==> config.mk <==
export PLATFORM = ihp-sg13g2
export DESIGN_NAME = sonic_bar_reg_mux
export DESIGN_NICKNAME = d
export VERILOG_FILES = /design/src/rtl/sonic_bar_reg_mux.sv
export SDC_FILE = /design/constraint.sdc
export NUM_CORES = 1
export LEC_CHECK = 0
export BUFFER_PORTS_ARGS = -buffer_cell sg13g2_buf_4
export CORE_ASPECT_RATIO = 1.5
export CORE_MARGIN = 20
export CORE_UTILIZATION = 35
export CTS_BUF_LIST = sg13g2_buf_4 sg13g2_buf_8 sg13g2_buf_16
export CTS_CLUSTER_DIAMETER = 60
export DETAILED_ROUTE_END_ITERATION = 8
export GPL_TIMING_DRIVEN = 0
export PLACE_DENSITY = 0.76
export SYNTH_ARGS = -nofsm -noshare
export SYNTH_HDL_FRONTEND = slang
export SYNTH_SLANG_ARGS = --single-unit
==> constraint.sdc <==
create_clock -name clk_in -period 1.3 [get_ports clk_in]
set_input_delay 0.195 -clock clk_in [delete_from_list [all_inputs] [get_ports clk_in]]
set_output_delay 0.195 -clock clk_in [all_outputs]
set_load 0.005 [all_outputs]
==> src/rtl/sonic_bar_reg_mux.sv <==
// -----------------------------------------------------------------------------
// sonic_bar_reg_mux
//
// BAR register access engine sitting between the downstream interface (reg_*
// side) and NUM_CH register clients (DMA rd/wr, IRQ, CMD, TX, ...). The upper
// CH_SEL_W address bits select the client, the remaining bits become the
// client register offset. Writes and reads are issued as one-cycle one-hot
// strobes; read data is returned with a one-cycle valid. A write and a read
// arriving in the same cycle are serialised: the write goes first and the
// read waits in a one-entry pending slot.
//
// Optional feature (macro SONIC_REG_TIMEOUT_EN):
//   defined   - read data is taken on the first prg_rdvalid of the addressed
//               client within TIMEOUT cycles after the read strobe; if none
//               arrives the engine returns a DEAD_BEEF pattern and bumps
//               timeout_cnt.
//   undefined - prg_rdvalid is ignored, data is taken RD_LAT cycles after the
//               read strobe, timeout_cnt is tied to zero.
//
// Ports
//   clk_in, rstn              clock, asynchronous active-low reset
//   sel_ep_reg                request qualifier (rd/wr ignored when low)
//   reg_wr_ena/addr/data      write request
//   reg_rd_ena/addr           read request
//   reg_rd_data/_valid        read return data and one-cycle strobe
//   reg_busy                  engine busy, new requests are dropped
//   prg_addr, prg_wrdata      client register offset and write data
//   prg_wrena, prg_rdena      one-hot client write / read strobes
//   prg_rddata, prg_rdvalid   client read data (channel c at c*DATA_W) / valid
//   drop_cnt                  saturating count of requests dropped while busy
//   timeout_cnt               saturating count of timed-out reads
// -----------------------------------------------------------------------------
module sonic_bar_reg_mux #(
    parameter int NUM_CH   = 8,
    parameter int ADDR_W   = 8,
    parameter int CH_SEL_W = 3,
    parameter int DATA_W   = 32,
    parameter int RD_LAT   = 1,
    parameter int TIMEOUT  = 16
) (
    input  logic                       clk_in,
    input  logic                       rstn,
    input  logic                       sel_ep_reg,
    input  logic                       reg_wr_ena,
    input  logic [ADDR_W-1:0]          reg_wr_addr,
    input  logic [DATA_W-1:0]          reg_wr_data,
    input  logic                       reg_rd_ena,
    input  logic [ADDR_W-1:0]          reg_rd_addr,
    output logic [DATA_W-1:0]          reg_rd_data,
    output logic                       reg_rd_data_valid,
    output logic                       reg_busy,
    output logic [ADDR_W-CH_SEL_W-1:0] prg_addr,
    output logic [DATA_W-1:0]          prg_wrdata,
    output logic [NUM_CH-1:0]          prg_wrena,
    output logic [NUM_CH-1:0]          prg_rdena,
    input  logic [NUM_CH*DATA_W-1:0]   prg_rddata,
    input  logic [NUM_CH-1:0]          prg_rdvalid,
    output logic [7:0]                 drop_cnt,
    output logic [7:0]                 timeout_cnt
);

    localparam int OFF_W    = ADDR_W - CH_SEL_W;
    // The wait counter must cover both the fixed latency and the timeout window
    localparam int WAIT_MAX = (TIMEOUT > RD_LAT) ? TIMEOUT : RD_LAT;
    localparam int CNT_W    = $clog2(WAIT_MAX + 1);

    localparam logic [1:0] ST_IDLE = 2'd0;
    localparam logic [1:0] ST_WR   = 2'd1;
    localparam logic [1:0] ST_RD   = 2'd2;
    localparam logic [1:0] ST_RESP = 2'd3;

    logic [1:0]          state;
    logic                pend_vld;
    logic [ADDR_W-1:0]   pend_addr;
    logic [CH_SEL_W-1:0] cur_ch;
    logic                cur_ok;
    logic [CNT_W-1:0]    lat_cnt;

    logic [CH_SEL_W-1:0] wr_ch;
    logic [CH_SEL_W-1:0] rd_ch;
    logic [ADDR_W-1:0]   rd_req_addr;
    logic                accept_wr;
    logic                start_rd;
    logic [1:0]          drop_inc;
    logic [8:0]          drop_sum;
    logic [DATA_W-1:0]   sel_data;

    function automatic logic ch_in_range(input logic [CH_SEL_W-1:0] ch);
        return int'(ch) < NUM_CH;
    endfunction

    function automatic logic [NUM_CH-1:0] ch_onehot(input logic [CH_SEL_W-1:0] ch);
        logic [NUM_CH-1:0] v;
        v = '0;
        for (int i = 0; i < NUM_CH; i++) begin
            if (int'(ch) == i) v[i] = 1'b1;
        end
        return v;
    endfunction

    assign reg_busy = (state != ST_IDLE) | pend_vld;

    // A read is launched either straight from IDLE or from the pending slot
    // once the preceding write strobe has gone out.
    assign rd_req_addr = (state == ST_WR) ? pend_addr : reg_rd_addr;
    assign wr_ch       = reg_wr_addr[ADDR_W-1 -: CH_SEL_W];
    assign rd_ch       = rd_req_addr[ADDR_W-1 -: CH_SEL_W];
    assign accept_wr   = (state == ST_IDLE) & sel_ep_reg & reg_wr_ena;
    assign start_rd    = ((state == ST_IDLE) & sel_ep_reg & reg_rd_ena & ~reg_wr_ena)
                       | ((state == ST_WR) & pend_vld);

    // Each request pulse seen while busy is one drop; rd+wr together count two.
    assign drop_inc = (sel_ep_reg & reg_busy) ? ({1'b0, reg_wr_ena} + {1'b0, reg_rd_ena}) : 2'd0;
    assign drop_sum = {1'b0, drop_cnt} + {7'd0, drop_inc};

    // Read data of the client being served; out-of-range channels see zero.
    always_comb begin
        sel_data = '0;
        for (int i = 0; i < NUM_CH; i++) begin
            if (int'(cur_ch) == i) sel_data = prg_rddata[i*DATA_W +: DATA_W];
        end
    end

`ifdef SONIC_REG_TIMEOUT_EN
    // Pattern returned for a read whose client never answered
    localparam logic [DATA_W-1:0] TMO_PATTERN =
        DATA_W'({((DATA_W + 31) / 32){32'hDEAD_BEEF}});

    logic       sel_valid;
    logic [7:0] tmo_q;

    always_comb begin
        sel_valid = 1'b0;
        for (int i = 0; i < NUM_CH; i++) begin
            if (int'(cur_ch) == i) sel_valid = prg_rdvalid[i];
        end
    end

    assign timeout_cnt = tmo_q;
`else
    logic unused_rdvalid;
    assign unused_rdvalid = ^prg_rdvalid;
    assign timeout_cnt    = 8'd0;
`endif

    // Main engine: state, pending slot, strobes, read return and counters.
    // Strobes and the read valid default low every cycle so they are single
    // cycle pulses; offset, write data and read data hold between updates.
    always_ff @(posedge clk_in or negedge rstn) begin
        if (!rstn) begin
            state             <= ST_IDLE;
            pend_vld          <= 1'b0;
            pend_addr         <= '0;
            cur_ch            <= '0;
            cur_ok            <= 1'b0;
            lat_cnt           <= '0;
            reg_rd_data       <= '0;
            reg_rd_data_valid <= 1'b0;
            prg_addr          <= '0;
            prg_wrdata        <= '0;
            prg_wrena         <= '0;
            prg_rdena         <= '0;
            drop_cnt          <= '0;
`ifdef SONIC_REG_TIMEOUT_EN
            tmo_q             <= '0;
`endif
        end else begin
            prg_wrena         <= '0;
            prg_rdena         <= '0;
            reg_rd_data_valid <= 1'b0;
            drop_cnt          <= drop_sum[8] ? 8'hFF : drop_sum[7:0];

            case (state)
                ST_IDLE: begin
                    if (accept_wr) begin
                        state <= ST_WR;
                        // Writes to a missing client still spend one WR cycle
                        if (ch_in_range(wr_ch)) begin
                            prg_wrena  <= ch_onehot(wr_ch);
                            prg_addr   <= reg_wr_addr[OFF_W-1:0];
                            prg_wrdata <= reg_wr_data;
                        end
                        if (reg_rd_ena) begin
                            pend_vld  <= 1'b1;
                            pend_addr <= reg_rd_addr;
                        end
                    end
                end
                ST_WR: begin
                    if (pend_vld) pend_vld <= 1'b0;
                    else          state    <= ST_IDLE;
                end
                ST_RD: begin
                    if (!cur_ok) begin
                        reg_rd_data       <= '0;
                        reg_rd_data_valid <= 1'b1;
                        state             <= ST_RESP;
`ifdef SONIC_REG_TIMEOUT_EN
                    // lat_cnt == 0 is the strobe cycle; the window is 1..TIMEOUT
                    end else if (lat_cnt == '0) begin
                        lat_cnt <= lat_cnt + 1'b1;
                    end else if (sel_valid) begin
                        reg_rd_data       <= sel_data;
                        reg_rd_data_valid <= 1'b1;
                        state             <= ST_RESP;
                    end else if (lat_cnt == CNT_W'(TIMEOUT)) begin
                        reg_rd_data       <= TMO_PATTERN;
                        reg_rd_data_valid <= 1'b1;
                        state             <= ST_RESP;
                        if (tmo_q != 8'hFF) tmo_q <= tmo_q + 8'd1;
`else
                    end else if (lat_cnt == CNT_W'(RD_LAT)) begin
                        reg_rd_data       <= sel_data;
                        reg_rd_data_valid <= 1'b1;
                        state             <= ST_RESP;
`endif
                    end else begin
                        lat_cnt <= lat_cnt + 1'b1;
                    end
                end
                default: begin
                    state <= ST_IDLE;
                end
            endcase

            // Read launch overrides the WR-state return to IDLE above
            if (start_rd) begin
                state   <= ST_RD;
                cur_ch  <= rd_ch;
                cur_ok  <= ch_in_range(rd_ch);
                lat_cnt <= '0;
                if (ch_in_range(rd_ch)) begin
                    prg_rdena <= ch_onehot(rd_ch);
                    prg_addr  <= rd_req_addr[OFF_W-1:0];
                end
            end
        end
    end

endmodule

# Word-level counts from Yosys, hierarchy flattened
# Index checks and enable logic that the tools add are counted.
# word_totals
wordCells,124
output_inout_bits,103
ff_bits,114
# op_classes
reduce_logical,17
n_eq_ne,31
bitwise,9
mux,51
addsub,3
# op_table
operator,count
two-way mux 32 bit,10
two-way mux 8 bit,5
equality test 3 bit (second input constant),12
two-way mux 5 bit,7
two-way mux 1 bit,21
equality test 3 x 2 -> 1 bit (second input constant),6
two-way mux 2 bit,6
AND reduction 3 bit,4
nonzero test 2 bit,6
adder 8 x 2 -> 9 bit,1
equality test 3 x 1 -> 1 bit (second input constant),3
logical NOT 3 bit,3
AND 1 bit,6
inequality test 2 bit (second input constant),3
inequality test 3 bit (second input constant),2
one-hot mux 2 bit (3 select lines),1
AND reduction 2 bit,3
adder 5 x 1 -> 5 bit (second input constant),1
equality test 5 x 1 -> 1 bit (second input constant),1
inequality test 4 bit (second input constant),1
adder 1 x 1 -> 2 bit,1
equality test 2 x 1 -> 1 bit (second input constant),1
equality test 2 bit (second input constant),1
logical NOT 2 bit,1
4 further kinds,5

# Depth between registers and ports, before layout
# Gate-level depths: netlist of the first run.
# logic_depth
ltp_word,11
depth_mapped,8
ltp_nobuf,5

# Worst setup path after synthesis of the first run
# OpenSTA, ideal clock, no wires.
# synth_path
path_type,reg-to-reg
from,register state[1]
to,register drop_cnt[5]
setup_slack_ns,0.121
period_less_slack_ns,1.179
setup_ns,0.122
path_stages_with_launch,9
t_arrival_ns,1.057
cell_sequence,dfrbpq_1 > buf_8 > or3_1 > buf_4 > and4_1 > buf_8 > nand3_1 > nor2_1 > mux2_1
# synth_between
elab_chain_cells,6
# synth_lines
element,line_no,text
"start, declared",72,logic [1:0] state;
"start signal, assigned",151,state <= ST_IDLE;
"start signal, assigned",176,state <= ST_WR;
"start signal, assigned",191,else state <= ST_IDLE;
nonzero test 2 bit,101,assign reg_busy = (state != ST_IDLE) | pend_vld;
OR 1 bit,101,
via reg_busy,51,"output logic reg_busy,"
AND 1 bit,113,"assign drop_inc = (sel_ep_reg & reg_busy) ? ({1'b0, reg_wr_ena} + {1'b0, reg_rd_ena}) : 2'd0;"
two-way mux 2 bit,113,
adder 8 x 2 -> 9 bit,114,"assign drop_sum = {1'b0, drop_cnt} + {7'd0, drop_inc};"
two-way mux 8 bit,171,drop_cnt <= drop_sum[8] ? 8'hFF : drop_sum[7:0];
"end signal, assigned",171,
"end, declared",58,"output logic [7:0] drop_cnt,"
# The timed path passes the listed nets, and every way through them passes these cells.
# A chain may end at the register's enable or synchronous reset.

# Final worst setup path of the first run
# layout_path
from,register lat_cnt[4]
to,register reg_rd_data[3]
# layout_between
elab_chain_cells,3
# layout_lines
element,line_no,text
"start, declared",77,logic [CNT_W-1:0] lat_cnt;
"start signal, assigned",218,lat_cnt <= lat_cnt + 1'b1;
equality test 5 x 1 -> 1 bit,212,end else if (lat_cnt == CNT_W'(RD_LAT)) begin
inequality test 2 x 1 -> 1 bit (no line),-,
AND reduction 2 bit (no line),-,
"end signal, assigned",213,reg_rd_data <= sel_data;
"end, declared",49,"output logic [DATA_W-1:0] reg_rd_data,"
# No other way between the ends.

==> key figures, run 1 <==
Run status
  • Status: complete, but fails checks
  • Failing checks: max-fanout violations, negative setup slack

Critical path
  • Reg2Reg Depth: 9
  • CP Max Fanout: 8
  • Worst-path cell chain: nor4_2 > nand4_1 > buf_2 > buf_2 > nor2_2 > buf_2 > buf_8 > a22oi_1 > o21ai_1
  • Worst Path Required: between 1500 and 2000 ps
  • Critical Path AT: 1580 ps
  • CP Class: flip-flop to flip-flop
  • CP Capture Type: flip-flop
  • FF-to-FF Start: lat_cnt[4]$_DFFE_PN0P_
  • Critical Path Start Type: flip-flop
  • R2R setup slack: -50 ps
  • CP max stage cell: nor4_2
  • CP most frequent cell: buf_2
  • Reg2reg end: reg_rd_data[3]$_DFFE_PN0P_
  • Max incr delay on CP: roughly 220 ps

Power and ir drop
  • Power density over the cells: 1020 mW/mm^2
  • Reg power frac: 34.2%
  • Int Pwr: between 15 and 20 mW
  • P_leak: 985 nW
  • Comb pwr share: between 40% and 50%
  • Power, Total: between 20 and 25 mW
  • Switch share: between 20 and 30%
  • Switching pwr: approximately 5.8 mW
  • IR drop worst, VDD: about 17000 uV
  • Clock share of power: 24.2%

Routing
  • DR iter-0 viols: 451
  • Vias/cell: ~6.0
  • Total Wirelength: about 46000 um
  • Post-route ant nets: 0
  • Initial DRT Pass Iterations: 4
  • WL/cell: 38.1 um
  • DRC Markers: 0
  • Via total after detailed routing: 7183

Timing
  • Final Hold Viols: 0
  • Setup Skew: approximately 7.2 ps
  • Final setup fails: 22
  • Final min period: around 1400 ps
  • Fin worst setup slack: -50.6 ps
  • Max-fanout violation count: 1
  • FMAX: between 700 and 800 MHz
  • Fin. max-slew vios: 0
  • RSZ-0062 raised after global routing: true
  • Rel. slew slack: roughly nine tenths
  • Tcrit/Tclk final: 104%
  • Worst slew pin tran: about 250 ps
  • Fin Hold WS: approximately 32 ps

Worst hold path
  • Worst Hold Class: primary input to flip-flop
  • Worst min-delay path startpoint: reg_wr_data[8]
  • Worst hold path depth: 2
  • Endpoint, Worst Hold: prg_wrdata[8]$_DFFE_PN0P_

Synthesis
  • Largest family of logic cells by synthesized area: multiplexers
  • Yosys warnings: 1
  • Multiplexer share of the synthesized area: between 10% and 20%
  • Mapped Avg Cell Area: around 18 sq um
  • Top FF cell, synth: dfrbpq_1
  • Seq/Total Area, Yosys: a little under half
  • Synth Register Bits: around 110
  • XOR/XNOR Fraction of Synth Area: 0.982%
  • Synthesized cell area: roughly 0.012 sq mm
  • Compound-gate portion of the synthesized area: between 10% and 20%
  • Post-synthesis simple-gate area fraction: around 11%
  • Post-synthesis cell type count: 34
  • Gate Count Post-Synth: between 600 and 700

Clocking
  • CTS sink count: 114
  • CTS HTree Levels: 5
  • Clock-pin slew on the worst setup and hold paths: around 20 ps
  • CTS max path bufs: 3
  • Total CTS buffers: 49
  • Root cell of the clock tree: buf_8
  • CTS tree: done
  • Clock Latency Late Sink: roughly 360 ps

Placed design
  • Placed insts: about 1100
  • GP Congestion: roughly 0.67
  • Place WS: -751 ps
  • IO Port Bufs: between 400 and 500
  • Dpl hpwl: about 37000 um

Global routing
  • Initial antenna violation count: 0
  • First-pass GRT wire length: roughly 64000 um
  • Global route overflow: 0
  • Largest net degree at the start of global routing: 17
  • Vias in the first global route: roughly 7700
  • Total track usage: 11.8%

Cells and area
  • Final non-filler cell total: between 1000 and 1500
  • P&R area growth vs syn: 75.9%
  • Antenna cell count: 0
  • Area of the multi-input gates: ~0.0055 sq mm
  • Final core occ: about 63%
  • Register Area: ~0.0056 sq mm
  • Most frequent cells in the layout: buf_4, dfrbpq_1, mux2_1
  • Final Net Count: ~1500
  • Fillers: 1584
  • Share of layout cells above drive strength 1: between 40% and 50%
  • Commonest non-fill, non-tap cell in the layout: buf_4

Die
  • FP Rows: 58
  • # IOs: 420
  • Tapcells: 0
  • Die width: between 150 and 200 um
  • Core Box Area: 0.0328 sq mm
  • Die footprint: 0.0504 sq mm
  • Initial Utilization: a little over a third
  • Die Span Y: 265 um

Flow run
  • Max-cap violations: 0
-- repair_timing --
action,in CTS,in global routing
hold buffers,5,6
setup endpoints to repair,54,51
endpoints found under the hold margin,8,6
pin swaps,4,10
resized for setup,93,46
setup buffers,2,7
-- Yosys cell counts, types with 18 or more instances --
library cell | number | area (sq um)
a21oi_1 | 31 | 281
a221oi_1 | 22 | 319
a22oi_1 | 57 | 618
buf_1 | 30 | 218
buf_2 | 24 | 218
dfrbpq_1 | 114 | 5580
inv_1 | 26 | 142
mux2_1 | 88 | 1600
mux4_1 | 18 | 686
nand2_1 | 48 | 348
nor2_1 | 34 | 247
o21ai_1 | 53 | 481
-- sequential cells by signal, indices dropped and copies added, names as in the netlist --
name and cells:
pend_vld 1, prg_rdena 8, prg_addr 5, cur_ch 3, cur_ok 1, pend_addr 8
prg_wrdata 32, reg_rd_data 32, drop_cnt 8, lat_cnt 5, state 2, reg_rd_data_valid 1
prg_wrena 8
-- layout make-up --
class	instances	area share (%)
multi-input cells	435	26.5
repair buffers	485	34.0
flip-flops and latches	114	26.9
inverters	26	0.689
clock buffers	49	7.23
plain buffers	65	4.09
clock inverters	14	0.366
tie cells	8	0.279
-- worst max-delay path by stage --
stage	from	end	slack [ps]	cells past startpoint
final	lat_cnt[4]$_DFFE_PN0P_	reg_rd_data[3]$_DFFE_PN0P_	-50	9
after global routing	lat_cnt[1]$_DFFE_PN0P_	reg_rd_data[1]$_DFFE_PN0P_	-140	8
after CTS	lat_cnt[1]$_DFFE_PN0P_	reg_rd_data[3]$_DFFE_PN0P_	-10	6
after detailed placement	cur_ch[2]$_DFFE_PN0P_	reg_rd_data[3]$_DFFE_PN0P_	-750	10
after global placement	cur_ch[0]$_DFFE_PN0P_	reg_rd_data[28]$_DFFE_PN0P_	-130	7
after floorplan	state[1]$_DFFE_PN0P_	drop_cnt[5]$_DFF_PN0_	120	8
-- cells by family (layout without fill, tap and decap cells) --
family / count (synthesis) / in the layout
buf+inv: 91 / 639
xor+xnor: 8 / 8
mux: 106 / 106
compound gates: 167 / 167
other cells: 1 / 8
simple gates: 154 / 154
flops: 114 / 114
-- critical path: cells and delay by family (launching register included) --
kind / cells / cell delay [ps]
buf+inv: 4 / 420
compound gates: 2 / 150
simple gates: 3 / 450
flops: 1 / 190
-- per-stage QoR --
step	setup TNS [ps]	area (sq um)
global placement	-1320	17700
global route	-2850	20800
detailed placement	-23120	18200
floorplan	0	11900
finish	-648	20800
CTS	-13.8	20300
-- power groups by stage --
stage	clock [mW]	combinational [mW]	sequential [mW]
4_1_cts	5.16	8.28	7.24
2_1_floorplan	0	3.97	7.16
3_3_place_gp	0	7.17	7.21
6_report	5.14	8.84	7.25
5_1_grt	5.36	9.41	7.36
3_5_place_dp	0	7.56	7.25
-- routing by layer --
| layer | routed length [um] | track usage (%) |
|---|---|---|
| Metal4 | 1650 | 0.393 |
| Metal5 | 0 | 0 |
| Metal2 | 22500 | 28.7 |
| Metal3 | 21400 | 19.4 |
Note: power is estimated with default switching activity, not from simulation.
==> run 2: changes to the inputs <==
--- a/config.mk
+++ b/config.mk
@@ -6,14 +6,16 @@
 export NUM_CORES = 1
 export LEC_CHECK = 0
 export BUFFER_PORTS_ARGS = -buffer_cell sg13g2_buf_4
+export CELL_PAD_IN_SITES_DETAIL_PLACEMENT = 1
+export CELL_PAD_IN_SITES_GLOBAL_PLACEMENT = 2
 export CORE_ASPECT_RATIO = 1.5
 export CORE_MARGIN = 20
-export CORE_UTILIZATION = 35
+export CORE_UTILIZATION = 25
 export CTS_BUF_LIST = sg13g2_buf_4 sg13g2_buf_8 sg13g2_buf_16
 export CTS_CLUSTER_DIAMETER = 60
 export DETAILED_ROUTE_END_ITERATION = 8
 export GPL_TIMING_DRIVEN = 0
-export PLACE_DENSITY = 0.76
+export PLACE_DENSITY_LB_ADDON = 0.1
 export SYNTH_ARGS = -nofsm -noshare
 export SYNTH_HDL_FRONTEND = slang
 export SYNTH_SLANG_ARGS = --single-unit
==> run 2 against run 1 <==
The run ends with max-fanout violations unresolved. First-iteration DRC count shrank 41%. Critical path type unchanged. Largest power group unchanged. Maximum frequency grew 9.1%. Clock-buffer cell count is the same. Combinational power grew 7.7%. Via count shrank 1.0%.
==> key figures, run 2 (synthesis results as in run 1) <==
Run status
  • Status: complete, but fails checks
  • Failing checks: max-fanout violations

Timing
  • Final Hold Viols: 0 (unchanged)
  • Max-fanout violation count: 1 (unchanged)
  • Final setup fails: 0 (-100%)
  • Worst slew pin tran: 266 ps (+12.2 ps)
  • Tcrit/Tclk final: 95.2% (-8.7 points)
  • Final min period: 1240 ps (-113 ps)
  • Fin. max-slew vios: 0 (unchanged)
  • FMAX: 808 MHz (+9.1%)
  • RSZ-0062 raised after global routing: true
  • Fin Hold WS: 26.4 ps (-5.08 ps)
  • Setup tns final: 0 ps (+648 ps)
  • Setup Skew: 6.20 ps (-0.968 ps)
  • Fin worst setup slack: 62.2 ps (+113 ps)
  • Rel. slew slack: 89.4% (-0.49 points)

Worst hold path
  • Worst min-delay path startpoint: reg_wr_data[4]
  • Endpoint, Worst Hold: prg_wrdata[4]$_DFFE_PN0P_
  • Worst Hold Class: primary input to flip-flop
  • Worst hold path depth: 2 (unchanged)

Die
  • Die width: 218 um (+14%)
  • Initial Utilization: 25.6% (-10 points)
  • Core Box Area: 0.0462 sq mm (+41%)
  • FP Rows: 69 (+19%)
  • Die footprint: 0.0667 sq mm (+32%)
  • Die Span Y: 306 um (+16%)
  • Tapcells: 0 (unchanged)
  • # IOs: 420 (unchanged)

Power and ir drop
  • P_leak: 1680 nW (+70%)
  • Power density over the cells: 1020 mW/mm^2 (-0.50%)
  • IR drop worst, VDD: 30300 uV (+77%)

Routing
  • Total Wirelength: 52000 um (+14%)
  • WL/cell: 42.2 um (+11%)
  • DRC Markers: 0 (unchanged)
  • Vias/cell: 5.77 (-3.9%)
  • DRT Metal2 WL: 24700 um (+9.4%)
  • WL Metal4: 799 um (-52%)
  • Routed wl Metal3: 26500 um (+24%)
  • Initial DRT Pass Iterations: 6 (+2)
  • DR iter-0 viols: 268 (-41%)
  • Post-route ant nets: 0 (unchanged)
  • Via total after detailed routing: 7111 (-1.0%)

Flow run
  • Max-cap violations: 0 (unchanged)

Global routing
  • Initial antenna violation count: 0 (unchanged)
  • Global route overflow: 0 (unchanged)
  • Largest net degree at the start of global routing: 17 (unchanged)
  • First-pass GRT wire length: 71400 um (+12%)
  • Vias in the first global route: 8114 (+5.2%)
  • Total track usage: 10.1% (-1.7 points)

Critical path
  • Critical Path Start Type: flip-flop
  • Worst Path Required: 1550 ps (+20 ps)
  • R2R setup slack: 60 ps (+110 ps)
  • CP Class: flip-flop to flip-flop
  • Reg2Reg Depth: 8 (-1)
  • FF-to-FF Start: cur_ch[2]$_DFFE_PN0P_
  • CP Capture Type: flip-flop
  • Reg2reg end: reg_rd_data[14]$_DFFE_PN0P_
  • Setup crit start: cur_ch[2]$_DFFE_PN0P_
  • CP Max Fanout: 8 (unchanged)
  • Critical Path AT: 1490 ps (-90 ps)

Clocking
  • Clock-pin slew on the worst setup and hold paths: 20 ps (about the same)
  • CTS sink count: 114 (unchanged)
  • CTS max path bufs: 3 (unchanged)
  • CTS HTree Levels: 5 (unchanged)
  • Total CTS buffers: 49 (unchanged)
  • Root cell of the clock tree: buf_8
  • Clock Latency Late Sink: 370 ps (about the same)
  • CTS tree: done

Cells and area
  • Commonest non-fill, non-tap cell in the layout: buf_4
  • Final Net Count: 1537 (+2.4%)
  • P&R area growth vs syn: 82.8%
  • Antenna cell count: 0 (unchanged)
  • Most frequent cells in the layout: buf_4, dfrbpq_1, mux2_1
  • Share of layout cells above drive strength 1: 46.2% (-0.30 points)
  • Top flop regs: prg_wrdata x32, reg_rd_data x32

Placed design
  • IO Port Bufs: 401 (unchanged)
  • Dpl hpwl: 42900 um (+15%)
  • Place WS: -904 ps (-153 ps)
  • GP Congestion: 0.635 (-4.6%)
[run 2: worst max-delay path by stage]
stage                                        endpoint  slack (ps)  cells after the start
after global routing      reg_rd_data[29]$_DFFE_PN0P_         -20                      8
after detailed placement  reg_rd_data[14]$_DFFE_PN0P_        -900                     10
after floorplan                 drop_cnt[5]$_DFF_PN0_         120                      8
after CTS                  prg_wrdata[26]$_DFFE_PN0P_         0.2                      8
after global placement    reg_rd_data[14]$_DFFE_PN0P_        -140                      7
final                     reg_rd_data[14]$_DFFE_PN0P_          60                      8
[run 2: worst max-delay path, cell delays in order, from the launching register on]
cell and delay, ps:
dfrbpq_2 180, buf_8 80, buf_8 80, buf_8 90
buf_4 110, buf_8 90, mux4_1 290, a21oi_2 110
o21ai_1 70
[run 2: area by class of cell]
cell class                      count  area, sq um
Clock inverter                     14         76.2
Clock buffer                       49         1500
Tie cell                            8         58.1
Sequential cell                   114         5590
Timing Repair Buffer              525         7770
Inverter                           26          143
Buffer                             61          933
Multi-Input combinational cell    435         5540
Fill cell                        3005        24600
[run 2: routing by layer]
metal / GRT usage [%] / up-vias / part of all wire [%]
Metal1: - / 3618 / -
Metal5: 0 / - / 0
Metal4: 0 / 0 / 1.5
Metal2: 22.9 / 3431 / 47
Metal3: 18.1 / 62 / 51
[run 2: report_power, final]
group / total, mW / internal [mW] / switching, mW
combinational: 9.52 / 5.47 / 4.05
clock: 5.18 / 3.67 / 1.51
sequential: 7.25 / 6.71 / 0.538
[run 2: per-stage QoR]
step,instances,utilization (%),instance area (sq um),total power [mW]
floorplan,648,-,11900,11.1
global placement,1049,38.3,17700,14.8
detailed placement,1115,39.4,18200,15.2
CTS,1208,45.0,20800,21.3
global route,1232,46.8,21600,23.0
finish,1232,46.8,21600,22.0
[run 2: timing repair]
action / CTS / global route
endpoints found under the setup margin: 58 / 65
hold buffers: 27 / 5
resized for setup: 107 / 67
hold endpoints to repair: 32 / 5
setup buffers: 6 / 20
pin swaps: 5 / 18
==> run 3: changes to the inputs <==
--- a/config.mk
+++ b/config.mk
@@ -15,7 +15,7 @@
 export CTS_CLUSTER_DIAMETER = 60
 export DETAILED_ROUTE_END_ITERATION = 8
 export GPL_TIMING_DRIVEN = 0
-export PLACE_DENSITY_LB_ADDON = 0.1
+export PLACE_DENSITY = 0.79
 export SYNTH_ARGS = -nofsm -noshare
 export SYNTH_HDL_FRONTEND = slang
 export SYNTH_SLANG_ARGS = --single-unit
==> constraint.sdc (replaced) <==
create_clock -name clk_in -period 1.3 [get_ports clk_in]
set_input_delay 0.26 -clock clk_in [delete_from_list [all_inputs] [get_ports clk_in]]
set_output_delay 0.26 -clock clk_in [all_outputs]
set_load 0.005 [all_outputs]
==> run 3 against run 2 <==
The run still ends with max-fanout violations unresolved. Flip-flop and latch count stayed put. Sequential power about the same. Final area is 2.4% lower. Cell count fell by 2.4%. Setup slack worse by 11 ps. Total power grew 0.51%. Combinational power up 0.7%. Core utilization is 1.1 points lower. Highest routed layer is now Metal5.
==> key figures, run 3 (synthesis results as in run 1) <==
Placed design
  • Dpl hpwl: 42500 um (-0.96%)
  • IO Port Bufs: 401 (unchanged)
  • DP Area: 0.0182 sq mm (-0.12%)
  • GP Congestion: 0.637 (+0.28%)

Timing
  • Final Hold Viols: 0 (unchanged)
  • Max-fanout violation count: 1 (unchanged)
  • Rel. slew slack: 88.6% (-0.76 points)
  • Tcrit/Tclk final: 96.1% (+0.85 points)
  • Final setup fails: 0 (unchanged)
  • Fin. max-slew vios: 0 (unchanged)
  • FMAX: 801 MHz (-0.89%)
  • RSZ-0062 raised after global routing: true
  • Worst slew pin tran: 285 ps (+19.0 ps)
  • Setup Skew: 6.83 ps (+0.629 ps)
  • Final min period: 1250 ps (+11.1 ps)

Cells and area
  • Final Net Count: 1508 (-1.9%)
  • P&R area growth vs syn: 78.4%
  • Fillers: 3048 (+1.4%)
  • Commonest non-fill, non-tap cell in the layout: buf_4
  • Top flop regs: prg_wrdata x32, reg_rd_data x32
  • Share of layout cells above drive strength 1: 47.3% (+1.1 points)
  • Antenna cell count: 0 (unchanged)
  • Most frequent cells in the layout: buf_4, dfrbpq_1, mux2_1
  • Design Area, Final: 0.0211 sq mm (-2.4%)
  • Final core occ: 45.7% (-1.1 points)

Global routing
  • Initial antenna violation count: 0 (unchanged)
  • Busiest metal layer after global routing: Metal2
  • Global route overflow: 0 (unchanged)
  • GRT Metal3 Usage: 16.8% (-1.3 points)
  • Vias in the first global route: 7736 (-4.7%)
  • Total track usage: 10.1% (-0.074 points)
  • First-pass GRT wire length: 71000 um (-0.63%)
  • Grt Metal2 use: 24.1% (+1.2 points)
  • Metal4 Use GR: 0.132% (+0.13 points)
  • Largest net degree at the start of global routing: 17 (unchanged)

Die
  • Initial Utilization: 25.6% (unchanged)
  • Die Span Y: 306 um (unchanged)
  • Die width: 218 um (unchanged)
  • # IOs: 420 (unchanged)
  • Tapcells: 0 (unchanged)
  • Die footprint: 0.0667 sq mm (unchanged)
  • Core Box Area: 0.0462 sq mm (unchanged)
  • FP Rows: 69 (unchanged)

Critical path
  • Critical Path AT: 1500 ps (about the same)
  • Worst Path Required: 1550 ps (about the same)
  • CP Capture Type: flip-flop
  • CP Class: flip-flop to flip-flop
  • Critical Path Start Type: flip-flop
  • CP Max Fanout: 7 (-1)
  • R2R setup slack: 50 ps (about the same)

Routing
  • Initial DRT Pass Iterations: 4 (-2)
  • WL/cell: 42.5 um (+0.85%)
  • Total Wirelength: 51200 um (-1.5%)
  • Via total after detailed routing: 7011 (-1.4%)
  • Post-route ant nets: 0 (unchanged)
  • Vias/cell: 5.83 (+0.97%)
  • DRC Markers: 0 (unchanged)
  • DR iter-0 viols: 345 (+29%)

Clocking
  • Total CTS buffers: 49 (unchanged)
  • Root cell of the clock tree: buf_8
  • Clock Latency Late Sink: 370 ps (about the same)
  • CTS max path bufs: 3 (unchanged)
  • Clock-pin slew on the worst setup and hold paths: 20 ps (about the same)
  • CTS HTree Levels: 5 (unchanged)
  • CTS tree: done
  • CTS sink count: 114 (unchanged)

Power and ir drop
  • Power density over the cells: 1050 mW/mm^2 (+3.0%)
  • P_leak: 1690 nW (+0.87%)
  • Power, Total: 22.1 mW (+0.51%)
  • IR drop worst, VDD: 15000 uV (-50%)

Run status
  • Status: complete, but fails checks
  • Failing checks: max-fanout violations

Worst hold path
  • Worst Hold Class: primary input to flip-flop

Flow run
  • Max-cap violations: 0 (unchanged)
==> run 3: per-stage QoR <==
| step | hold slack [ps] | instances | worst slack [ps] | TNS (ps) |
|---|---|---|---|---|
| after CTS | 8.71 | 1191 | 0.830 | 0 |
| after global placement | 275 | 1049 | -175 | -4560 |
| after detailed placement | 280 | 1112 | -946 | -36510 |
| after floorplan | 270 | 648 | 61.5 | 0 |
| final | 39.0 | 1203 | 51.1 | 0 |
| after global routing | 6.61 | 1203 | -34.1 | -115 |
==> run 3: worst max-delay path, stage by stage, from the launching register on <==
cell      delay (ps)
dfrbpq_1         190
buf_8             90
or3_1             80
buf_4             90
and4_1           170
buf_8             90
nand3_1           90
buf_4            110
nor2_1            70
mux2_1           160
==> run 3: worst paths after layout <==
kind | start | cells after the start | endpoint
setup / recovery | state[0]$_DFFE_PN0P_ | 9 | drop_cnt[5]$_DFF_PN0_
hold / removal | reg_wr_addr[6] | 2 | prg_wrena[5]$_DFF_PN0_
setup reg to reg | state[0]$_DFFE_PN0P_ | 9 | drop_cnt[5]$_DFF_PN0_
hold reg to reg | reg_rd_data[23]$_DFFE_PN0P_ | 2 | reg_rd_data[23]$_DFFE_PN0P_
max in group asynchronous | rstn | 5 | reg_rd_data[4]$_DFFE_PN0P_
min in group asynchronous | rstn | 3 | pend_addr[7]$_DFFE_PN0P_
==> run 3: metal layers <==
layer   routed length (um)  vias to the layer above
Metal2               25600                     3360
Metal1                   -                     3560
Metal3               24600                       89
Metal5                  11                        -
Metal4                 922                        2
==> run 3: cell type report <==
cell class,count,area (sq um),area share (%)
buffer,61,887,4.20
timing repair buffer,496,7300,34.6
tie,8,58.1,0.275
clock buffer,49,1500,7.13
sequential,114,5600,26.5
multi-input combinational,435,5540,26.2
inverter,26,142,0.671
clock inverter,14,76.2,0.361
==> run 3: timing repair <==
action | in CTS | in global routing
gates resized for setup | 115 | 63
gates cloned | 0 | 0
pin swaps | 7 | 15
hold buffers | 0 | 0
setup endpoints to repair | 67 | 54
hold endpoints to repair | 0 | 0
setup buffers | 18 | 17
==> run 3: power breakdown <==
part           total, mW  internal (mW)  switching [mW]
registers           7.28           6.72           0.562
logic               9.59           5.45            4.14
clock network       5.20           3.67            1.52
total               22.1           15.8            6.23
